--- src/rtl/conv_layer_sequencer.sv ---
// conv_layer_sequencer: address/control sequencer for one convolution layer (CLEAR, D-tap MAC, WRITE per row, per kernel).
// Optional busy-cycle counter port cycleCount when SEQ_PERF_COUNTER_EN is defined.
module conv_layer_sequencer #(
    parameter int depth   = 3,
    parameter int ABuffer = 11
) (
    input  logic                 CLK,
    input  logic                 RST_N,
    input  logic                 start,
    input  logic [ABuffer-1:0]   cfgRows,
    input  logic [depth:0]       cfgKernels,
    input  logic                 cfgPool,
    output logic                 busy,
    output logic                 done,
    output logic [ABuffer-1:0]   nReadAddress,
    output logic [ABuffer-1:0]   nWriteAddress,
    output logic [ABuffer-1:0]   kBuffAddress,
    output logic [2*depth-1:0]   kernelDistControl,
    output logic [1:0]           convUnitControl,
    output logic [1:0]           poolUnitControl,
    output logic                 bufSel
`ifdef SEQ_PERF_COUNTER_EN
    ,
    output logic [31:0]          cycleCount
`endif
);
    localparam int D = 1 << depth;

    typedef enum logic [2:0] {IDLE, CLEAR, MAC, WRITE, SWAP, DONE} stateT;

    stateT              state, nextState;
    logic [ABuffer-1:0] rows, rCnt, wrBase;
    logic [depth:0]     kernels, kCnt;
    logic [depth-1:0]   tCnt;
    logic               pool, lastRow, lastKernel, lastTap;

    assign lastRow    = rCnt == rows - 1'b1;
    assign lastKernel = kCnt == kernels - 1'b1;
    assign lastTap    = tCnt == depth'(D - 1);

    always_comb begin
        nextState = state;
        case (state)
            IDLE:    if (start) nextState = (cfgRows == '0 || cfgKernels == '0) ? DONE : CLEAR;
            CLEAR:   nextState = MAC;
            MAC:     nextState = lastTap ? WRITE : MAC;
            WRITE:   nextState = !lastRow ? MAC : (!lastKernel ? CLEAR : SWAP);
            SWAP:    nextState = DONE;
            DONE:    nextState = IDLE;
            default: nextState = IDLE;
        endcase
    end

    always_ff @(posedge CLK or negedge RST_N) begin
        if (!RST_N) begin
            state   <= IDLE;
            rows    <= '0;
            kernels <= '0;
            pool    <= 1'b0;
            kCnt    <= '0;
            rCnt    <= '0;
            tCnt    <= '0;
            bufSel  <= 1'b0;
        end else begin
            state <= nextState;
            case (state)
                IDLE: if (start) begin
                    rows    <= cfgRows;
                    kernels <= cfgKernels;
                    pool    <= cfgPool;
                    kCnt    <= '0;
                    rCnt    <= '0;
                    tCnt    <= '0;
                end
                MAC:  tCnt <= tCnt + 1'b1;
                WRITE: if (!lastRow) rCnt <= rCnt + 1'b1;
                    else if (!lastKernel) begin
                        kCnt <= kCnt + 1'b1;
                        rCnt <= '0;
                    end
                SWAP: bufSel <= ~bufSel;
                default: ;
            endcase
        end
    end

`ifdef SEQ_PERF_COUNTER_EN
    always_ff @(posedge CLK or negedge RST_N) begin
        if (!RST_N) cycleCount <= '0;
        else cycleCount <= (state == IDLE && start) ? '0 : (busy ? cycleCount + 1'b1 : cycleCount);
    end
`endif

    // Pooled layers write two rows into one output slot.
    assign wrBase            = ABuffer'(kCnt) * rows + rCnt;
    assign busy              = state != IDLE;
    assign done              = state == DONE;
    assign convUnitControl   = state == CLEAR ? 2'b01 : state == MAC ? 2'b10 : state == WRITE ? 2'b11 : 2'b00;
    assign poolUnitControl   = (state == WRITE && pool) ? ((rCnt[0] || lastRow) ? 2'b10 : 2'b01) : 2'b00;
    assign nReadAddress      = state == MAC ? rCnt : '0;
    assign nWriteAddress     = state == WRITE ? (pool ? wrBase >> 1 : wrBase) : '0;
    assign kBuffAddress      = state == MAC ? ABuffer'(kCnt) * ABuffer'(D) + ABuffer'(tCnt) : '0;
    assign kernelDistControl = state == MAC ? {tCnt, kCnt[depth-1:0]} : '0;
endmodule

--- config.mk ---
export PLATFORM = ihp-sg13g2
export DESIGN_NAME = conv_layer_sequencer
export DESIGN_NICKNAME = d
export VERILOG_FILES = /design/src/rtl/conv_layer_sequencer.sv
export SDC_FILE = /design/constraint.sdc
export NUM_CORES = 1
export LEC_CHECK = 0
export BUFFER_PORTS_ARGS = -buffer_cell sg13g2_buf_2
export CAP_MARGIN = 20
export CORE_MARGIN = 24
export CORE_UTILIZATION = 50
export DETAILED_ROUTE_END_ITERATION = 8
export PLACE_DENSITY = 0.76
export SLEW_MARGIN = 10
export SYNTH_ARGS = -nofsm -noshare
export SYNTH_HDL_FRONTEND = slang
export SYNTH_SLANG_ARGS = --single-unit
--- constraint.sdc ---
create_clock -name CLK -period 3.3 [get_ports CLK]
set_clock_uncertainty 0.1 [all_clocks]
set_input_delay 0.33 -clock CLK [delete_from_list [all_inputs] [get_ports CLK]]
set_output_delay 0.33 -clock CLK [all_outputs]
set_load 0.05 [all_outputs]
==> results.yml, run 1 <==
sta:
  hold_viol: 0
  drv_fanout: 0
  finalSetupViolations: 1
  min_period_ns: 3.306
  finalCritPeriodShare_pct: 100.2
  layout_setup_ws_ns: -0.005994
  fmax_mhz: 302.5
  setup_tns_ns: -0.005994
  rsz0062_at_grt: "yes"
  report.final.slew_viol_count: 0
  worst_pin_slew_ns: 0.4863
  max_slew_margin_pct: 80.60
global_route:
  grt_pass1_wl_um: 26420
  antenna_found_initial: 0
  overflow: 0
  track_usage_pct: 7.224
  grt_max_degree: 9
  grt_pass1_vias: 4301
pwr:
  sequentialPowerShare_pct: 24.6
  clock_power_share_pct: 4.9
  comb_power_share_pct: 70.4
  p_leak_nw: 435.8
  vdd_drop_max_v: 0.01711
  switching_share_pct: 47.07
  p_per_area_nw_per_um2: 465.7
  internal_power_mw: 2.217
  p_sw_mw: 1.972
hold_path:
  min-delay-start: "cfgRows[0]"
  hp-class: "in -> reg"
setup_path:
  cp_max_fo: 8
  worstSetupEndpointType: "primary output"
  arrival_ns: 2.88
  r2r_start: "rows[2]"
  critPathKind: "reg -> out"
  crit_required_ns: 2.87
  crit_path_start_kind: "flop"
  critPathLaunch: "kCnt[2]"
clocking:
  cts_buffers: 9
  cts.path.max_buffers: 2
  clk_pin_slew_ns: 0.04
  clkSinkCount: 38
  cts-root-buf: "buf_4"
  cts_tree: "done"
  cts_htree_levels: 3
  clk_latency_ns: 0.23
finish:
  antenna_cells: 0
  synthToLayoutAreaGrowth_pct: 12.50
  nets: 771
  most-common-layout-cells: "buf_2, buf_1, nand2_1"
  final_common_cell: "buf_2"
  drive_gt1_share_pct: 16.36
  utilization_pct: 58.92
run_status:
  violations: "negative setup slack"
  status: "complete, but fails checks"
floorplan:
  dieArea_um2: 30440
  dieHeight_um: 174.5
  num_rows: 32
  initial_core_util_pct: 52.38
  fp.dieW_um: 174.5
  core_area_um2: 15270
  io_pins: 65
  tapCellCount: 0
logic_synthesis:
  syn_area_per_cell_um2: 12.48
  netlist_instances: 641
  synth-seq-cells: 38
  ys.warnings.count: 1
  ys.flop_type: "dfrbpq_1"
  yosysUniqueCellTypes: 38
  yosysSeqAreaShare_pct: 23.28
  synth.cell_area_um2: 7998
route:
  final_antenna_net_count: 0
  drc: 0
  viasPerCell: 6.310
  avgRoutedWirePerCell_um: 23.63
  vias: 4745
  drt_pass1_iterations: 5
  wl_metal2_um: 8871
  dr_wl_metal4_um: 1168
  wl_metal3_um: 7690
  drtIter0Drc: 407
  drt-total-wl_um: 17770
placement:
  io_buffers: 60
  dp_hpwl_um: 13600
  routabilityCongestion: 0.5184
run:
  drv_cap: 0
==> final timing paths <==
path	slack, ns	cells after the start	to
worst min-delay path	0.18	3	rows[0]
worst max register to register	0.49	15	kCnt[3]
worst min register to register	0.20	1	bufSel
max in group asynchronous	2.32	3	kCnt[3]
min in group asynchronous	0.24	1	state[0]
worst max-delay path	-0.006	19	nWriteAddress[9]
==> registers in the layout, summed over array words and instances (netlist names) <==
register / flops
pool: 1
state: 3
tCnt: 3
bufSel: 1
rows: 11
kCnt: 4
rCnt: 11
kernels: 4
==> synthesized netlist by cell type, drive strengths merged, types with 17 or more instances <==
cell type	instances	area (um^2)
xnor2	58	841.9
nor2	52	377.4
xor2	19	275.8
nor3	21	205.0
o21ai	68	616.9
nand2	74	540.7
dfrbpq	38	1862
a21oi	34	319.3
nand3	20	181.4
buf	63	645.9
mux2	20	362.9
and2	38	344.7
nand2b	17	159.7
inv	23	128.8
==> layout make-up <==
cell class | instances | area, um^2
Fill cell | 870 | 6272
Multi-Input combinational cell | 516 | 5403
Sequential cell | 38 | 1876
Timing Repair Buffer | 160 | 1419
Clock buffer | 9 | 130.6
Inverter | 23 | 128.8
Tie cell | 4 | 29.03
Clock inverter | 2 | 10.89
==> metal layers <==
layer	global-route usage [%]	up-vias	part of all wire (%)
Metal1	-	2394	-
Metal2	18.11	2107	50
Metal3	11.41	232	43
Metal4	0.1159	12	6.6
Metal5	0	-	0.22
==> power by group through the flow <==
stage / sequential, mW / clock (mW) / combinational, mW
floorplan: 0.915 / 0 / 2.30
global placement: 1.02 / 0 / 2.52
detailed placement: 1.03 / 0 / 2.59
CTS: 1.02 / 0.210 / 2.68
global route: 1.05 / 0.227 / 3.22
finish: 1.03 / 0.206 / 2.95
==> worst max-delay path, cell delays in order, from the launching register on <==
cell,delay [ns]
dfrbpq_2,0.24
buf_8,0.10
buf_1,0.08
buf_2,0.14
nand2_1,0.10
xnor2_1,0.15
xnor2_1,0.17
nand3_1,0.19
nor3_1,0.18
a21oi_2,0.06
a21oi_2,0.09
a221oi_1,0.12
buf_2,0.14
nor3_2,0.15
a221oi_1,0.08
buf_2,0.13
nor2_2,0.08
mux2_1,0.18
nor4_2,0.15
buf_8,0.13
==> what timing repair did <==
action | 4_1_cts | 5_1_grt
resized for setup | 9 | 40
endpoints found under the setup margin | 4 | 5
setup buffers | 16 | 40
hold buffers | 0 | 0
pin swaps | 15 | 47
==> cell families (layout without fill, tap and decap cells) <==
kind of cell	count (synthesis)	in the layout	synth area share [%]
and+or+nand+nor	283	283	31.42
AOI/OAI and AO/OA	136	136	17.01
buffers and inverters	86	194	9.687
muxes	20	20	4.537
xor gates and xnor gates	77	77	13.98
other	1	4	0.09075
DFF	38	38	23.28
==> per-stage QoR <==
stage	total power, mW	hold WS (ns)	worst slack [ns]	instance area [um^2]	cells
final	4.190	0.1798	-0.005994	8998	752
after global routing	4.500	0.1633	-0.2561	8998	752
after CTS	3.914	0.1675	0.004480	8528	713
after detailed placement	3.617	0.1827	0.1069	8246	686
after global placement	3.541	0.1747	0.2143	8246	686
after floorplan	3.216	0.2071	0.3455	8020	644
(Power assumes the default switching activity.)
==> run 2, diff against run 1 <==
==> constraint.sdc (replaced) <==
create_clock -name CLK -period 3.3 [get_ports CLK]
set_clock_uncertainty 0.1 [all_clocks]
set_input_delay 0.66 -clock CLK [delete_from_list [all_inputs] [get_ports CLK]]
set_output_delay 0.66 -clock CLK [all_outputs]
set_load 0.05 [all_outputs]
==> run 2 against run 1 <==
  * Final cell count grew 7.6%
  * Global-route usage grew 1.0 points
  * Critical path type unchanged
  * Sequential share of layout area shrank 1.2 points
  * Clock-buffer cell count is the same
  * Final area grew 6.2%
  * First-iteration DRC count shrank 11%
  * Wire length grew 6.9%
  * The flow still finishes with violations (negative setup slack)
  * Sequential power is essentially flat
  * Maximum frequency shrank 8.4%
  * Die area is the same
  * Setup slack lost 0.30 ns
==> results.yml, run 2 (synthesis gave the netlist of run 1 again) <==
run_status:
  status: "complete, but fails checks"
  violations: "negative setup slack"
finish:
  antenna_cells: 0
  stdcell_area_um2: 9551
  final_common_cell: "buf_1"
  fin_cells: 809
  synthToLayoutAreaGrowth_pct: 19.42
  nets: 828
  biggestRegsByFlops: "rCnt: 11 flops, rows: 11 flops"
  fillerInstances: 809
  drive_gt1_share_pct: 16.56
  utilization_pct: 62.55
  most-common-layout-cells: "buf_1, nand2_1, o21ai_1, buf_2, xnor2_1"
sta:
  hold_viol: 0
  finalSetupViolations: 8
  report.final.slew_viol_count: 0
  drv_fanout: 0
  rsz0062_at_grt: "yes"
  fmax_mhz: 277.2
  layout_setup_ws_ns: -0.3080
  worst_pin_slew_ns: 0.3732
  hold_ws_ns: 0.1893
  finalCritPeriodShare_pct: 109.3
  max_slew_margin_pct: 85.12
  min_period_ns: 3.608
  setup_tns_ns: -1.882
route:
  drt_pass1_iterations: 4
  viasPerCell: 6.130
  drtIter0Drc: 362
  avgRoutedWirePerCell_um: 23.48
  vias: 4959
  drc: 0
  final_antenna_net_count: 0
  drt-total-wl_um: 19000
floorplan:
  dieArea_um2: 30440
  core_area_um2: 15270
  initial_core_util_pct: 52.38
  dieHeight_um: 174.5
  io_pins: 65
  fp.dieW_um: 174.5
  num_rows: 32
  tapCellCount: 0
global_route:
  overflow: 0
  grt_use_metal3_pct: 12.25
  grtUsagemetal2_pct: 21.22
  grt-busiest-layer: "Metal2"
  grt_max_degree: 9
  metal4_usage_pct: 0.5504
  antenna_found_initial: 0
  grt_pass1_vias: 4842
  grt_pass1_wl_um: 30280
  track_usage_pct: 8.243
clocking:
  cts.path.max_buffers: 2
  cts-root-buf: "buf_4"
  clkSinkCount: 38
  cts_htree_levels: 3
  cts_buffers: 9
  clk_pin_slew_ns: 0.04
  cts_tree: "done"
  clk_latency_ns: 0.22
pwr:
  p_leak_nw: 418.0
  p_per_area_nw_per_um2: 469.2
  p_sw_mw: 2.106
  comb_power_share_pct: 72.2
  switching_share_pct: 47.01
  clock_power_share_pct: 4.7
  vdd_drop_max_v: 0.01231
  sequentialPowerShare_pct: 23.1
  finalPower_mw: 4.481
  internal_power_mw: 2.374
setup_path:
  cp_max_fo: 8
  crit_slowest_cell: "dfrbpq_2"
  worstSetupEndpointType: "primary output"
  arrival_ns: 2.85
  crit_required_ns: 2.54
  critical_path.most_common_cell: "buf_1"
  crit_path_start_kind: "flop"
  critPathKind: "reg -> out"
  max_stage_delay_ns: 0.23
placement:
  routabilityCongestion: 0.5230
  dp_hpwl_um: 14110
  dp_slack_ns: -0.1309
  io_buffers: 60
  placed_cells: 709
  dpl_cell_area_um2: 8448
hold_path:
  hp-class: "reg -> reg"
run:
  drv_cap: 0
run 2: changes by cell type in the layout (fill, tap and decap cells not counted), sizes merged:
cell and delta:
buf +57
run 2: final timing paths:
kind | from | end | slack, ns | cells after the start
max | kCnt[1] | nWriteAddress[3] | -0.31 | 28
min | bufSel | bufSel | 0.19 | 1
max reg2reg | rows[3] | kCnt[3] | 0.60 | 14
min reg2reg | bufSel | bufSel | 0.19 | 1
max in group asynchronous | RST_N | kernels[3] | 1.98 | 3
min in group asynchronous | RST_N | kCnt[0] | 0.56 | 1
run 2: metal layers:
metal,vias to the layer above,wire length [um]
Metal1,2512,-
Metal2,2218,9761
Metal3,227,7916
Metal4,2,1298
Metal5,-,20
run 2: cell type report:
cell class | count | area (um^2) | area share [%]
Sequential cell | 38 | 1874 | 19.62
Multi-Input combinational cell | 516 | 5450 | 57.07
Timing Repair Buffer | 217 | 1923 | 20.14
Inverter | 23 | 132.5 | 1.387
Clock buffer | 9 | 130.6 | 1.368
Clock inverter | 2 | 10.89 | 0.1140
Tie cell | 4 | 29.03 | 0.3040
run 2: power groups by stage:
| stage | combinational, mW | sequential (mW) | clock, mW |
|---|---|---|---|
| 2_1_floorplan | 2.30 | 0.915 | 0 |
| 3_3_place_gp | 2.61 | 1.02 | 0 |
| 3_5_place_dp | 2.69 | 1.03 | 0 |
| 4_1_cts | 3.01 | 1.03 | 0.213 |
| 5_1_grt | 3.53 | 1.06 | 0.228 |
| 6_report | 3.24 | 1.03 | 0.210 |
run 2: worst max-delay path, delay by kind of cell, from the launching register on:
family | cells | cell delay (ns)
buf+inv | 21 | 1.67
compound gates | 1 | 0.12
xor+xnor | 1 | 0.08
flops | 1 | 0.23
simple gates | 4 | 0.41
mux | 1 | 0.13
run 2: repair_timing:
action,in CTS,in global routing
endpoints found under the setup margin,5,9
hold buffers,0,0
resized for setup,40,25
pin swaps,41,31
setup buffers,82,23
==> run 3, diff against run 2 <==
--- a/config.mk
+++ b/config.mk
@@ -7,6 +7,7 @@
 export LEC_CHECK = 0
 export BUFFER_PORTS_ARGS = -buffer_cell sg13g2_buf_2
 export CAP_MARGIN = 20
+export CORE_ASPECT_RATIO = 1.25
 export CORE_MARGIN = 24
 export CORE_UTILIZATION = 50
 export DETAILED_ROUTE_END_ITERATION = 8
==> constraint.sdc (replaced) <==
create_clock -name CLK -period 4.3 [get_ports CLK]
set_clock_uncertainty 0.1 [all_clocks]
set_input_delay 0.86 -clock CLK [delete_from_list [all_inputs] [get_ports CLK]]
set_output_delay 0.86 -clock CLK [all_outputs]
set_load 0.05 [all_outputs]
==> run 3 against run 2 <==
  * The run now ends clean
  * Total power is 33% lower
  * First-iteration DRC count is 10% higher
  * Non-clock buffer count decreased by 106
  * Via count down 10%
  * Sequential power decreased by 25%
  * Sequential share of layout area rose by 2.5 points
  * Setup slack improved by 0.50 ns
  * Global-route usage decreased by 0.85 points
  * Wire length fell by 10%
  * Flip-flop and latch count did not move
  * Die area increased by 0.25%
==> results.yml, run 3 (synthesis gave the netlist of run 1 again) <==
global_route:
  grt_max_degree: 9
  antenna_found_initial: 0
  track_usage_pct: 7.390
  grt_pass1_vias: 4224
  overflow: 0
  grt_pass1_wl_um: 26570
floorplan:
  tapCellCount: 0
  num_rows: 36
  initial_core_util_pct: 52.10
  core_area_um2: 15350
  dieArea_um2: 30520
  io_pins: 65
  dieHeight_um: 189.4
  fp.dieW_um: 161.1
setup_path:
  crit_path_start_kind: "flop"
  critical_path.most_common_cell: "buf_2"
  critPathKind: "reg -> out"
  arrival_ns: 3.15
  r2r_slack_ns: 1.42
  crit_slowest_cell: "dfrbpq_1"
  worst_r2r_path_depth: 14
  path_cells: "buf_2 -> buf_1 -> nand4_1 -> o21ai_1 -> xor2_1 -> xnor2_1 -> buf_2 -> nor2_1 -> o21ai_1 -> nand2_1 -> a21oi_2 -> a221oi_1 -> buf_2 -> buf_1 -> nor3_2 -> a221oi_1 -> buf_2 -> nor2_1 -> mux2_1 -> nor4_2 -> buf_2"
  worstSetupEndpointType: "primary output"
  cp_max_fo: 8
  crit_required_ns: 3.34
  max_stage_delay_ns: 0.24
  critPathLaunch: "rows[1]"
  regToRegEndpoint: "kCnt[3]"
  r2r_start: "rows[3]"
clocking:
  cts_buffers: 9
  cts.path.max_buffers: 2
  ctsHoldBuffers: 0
  cts-root-buf: "buf_4"
  clk_latency_ns: 0.23
  clk_pin_slew_ns: 0.04
  clkSinkCount: 38
  cts_htree_levels: 3
  cts_tree: "done"
placement:
  dp_hpwl_um: 14040
  dpl_cell_area_um2: 8239
  dp_slack_ns: 0.3156
  io_buffers: 60
  placed_cells: 685
  routabilityCongestion: 0.5455
finish:
  nets: 722
  fillerInstances: 902
  fin_cells: 703
  drive_gt1_share_pct: 12.38
  antenna_cells: 0
  final_common_cell: "nand2_1"
  multiInputGateArea_um2: 5354
  most-common-layout-cells: "nand2_1, o21ai_1, buf_2"
  synthToLayoutAreaGrowth_pct: 5.535
  stdcell_area_um2: 8441
  biggestRegsByFlops: "rCnt: 11 flops, rows: 11 flops"
  regArea_um2: 1863
sta:
  hold_viol: 0
  layout_setup_ws_ns: 0.1934
  finalCritPeriodShare_pct: 95.50
  min_period_ns: 4.107
  hold_ws_ns: 0.2039
  report.final.slew_viol_count: 0
  setup_tns_ns: 0
  worst_pin_slew_ns: 0.4654
  fmax_mhz: 243.5
  finalSetupViolations: 0
  drv_fanout: 0
  max_slew_margin_pct: 81.44
pwr:
  internal_power_mw: 1.551
  switching_share_pct: 47.96
  p_leak_nw: 466.8
  clock_power_share_pct: 5.5
  comb_power_share_pct: 68.5
  vdd_drop_max_v: 0.01057
  p_per_area_nw_per_um2: 353.2
  p_sw_mw: 1.430
  sequentialPowerShare_pct: 26.0
route:
  final_antenna_net_count: 0
  drt-total-wl_um: 17030
  wl_metal3_um: 6996
  drc: 0
  dr.max_layer_used: "Metal4"
  vias: 4455
  drt_pass1_iterations: 4
  dr_wl_metal4_um: 1072
  drtIter0Drc: 399
  avgRoutedWirePerCell_um: 24.22
  viasPerCell: 6.337
  wl_metal2_um: 8959
hold_path:
  min-delay-start: "bufSel"
  min_to: "bufSel"
  hold_path_depth: 1
  hp-class: "reg -> reg"
run:
  drv_cap: 0
run_status:
  status: "complete, no violations"
==> run 3: changes by cell type in the layout (fill, tap and decap cells not counted), moves of 4 or more <==
cell      delta
nor2_1       +7
buf_4        -4
a21oi_2      -5
dfrbpq_1     +6
buf_1       -87
dfrbpq_2     -6
a21oi_1      +5
nor2_2       -7
nand2_1      +4
nand2_2      -4
buf_8       -12
==> run 3: power groups by stage <==
stage                     registers [mW]  clock network (mW)  logic, mW
after floorplan                    0.702                   0       1.77
after global placement             0.775                   0       1.93
after detailed placement           0.780                   0       1.99
after CTS                          0.774               0.166       2.00
after global routing               0.792               0.180       2.24
final                              0.776               0.163       2.04
==> run 3: worst max-delay path by stage <==
| stage | to | slack (ns) | depth (start not counted) |
|---|---|---|---|
| 2_1_floorplan | nWriteAddress[9] | 0.82 | 16 |
| 3_3_place_gp | nWriteAddress[9] | 0.46 | 16 |
| 3_5_place_dp | nWriteAddress[9] | 0.32 | 16 |
| 4_1_cts | nWriteAddress[9] | 0.06 | 16 |
| 5_1_grt | nWriteAddress[9] | -0.06 | 18 |
| 6_report | nWriteAddress[9] | 0.19 | 21 |
==> run 3: per-stage QoR <==
step / utilization, % / power, mW
after floorplan: - / 2.468
after global placement: 53.68 / 2.708
after detailed placement: 53.68 / 2.773
after CTS: 54.60 / 2.938
after global routing: 54.99 / 3.209
final: 54.99 / 2.982
==> run 3: repair_timing <==
item / in CTS / in global routing
endpoints found under the setup margin: 0 / 4
setup buffers: 0 / 7
hold endpoints to repair: 0 / 0
resized for setup: 0 / 2
==> run 3: worst max-delay path: cells and delay by family, from the launching register on <==
| kind | cells | cell delay (ns) |
|---|---|---|
| AO/OA/AOI/OAI | 5 | 0.54 |
| XOR/XNOR | 2 | 0.32 |
| buffers and inverters | 7 | 0.94 |
| flip-flops | 1 | 0.24 |
| multiplexers | 1 | 0.19 |
| AND/OR/NAND/NOR | 6 | 0.67 |
==> run 3: metal layers <==
metal	up-vias	GRT usage, %
Metal1	2294	-
Metal4	0	0.2054
Metal5	-	0
Metal3	158	10.77
Metal2	2003	19.58
==> run 3: cell type report <==
class / count / area share, %
clock buffers: 9 / 1.548
clock inverters: 2 / 0.1290
inverters: 23 / 1.526
multi-input cells: 516 / 63.44
flip-flops and latches: 38 / 22.08
tie cells: 4 / 0.3439
repair buffers: 111 / 10.94
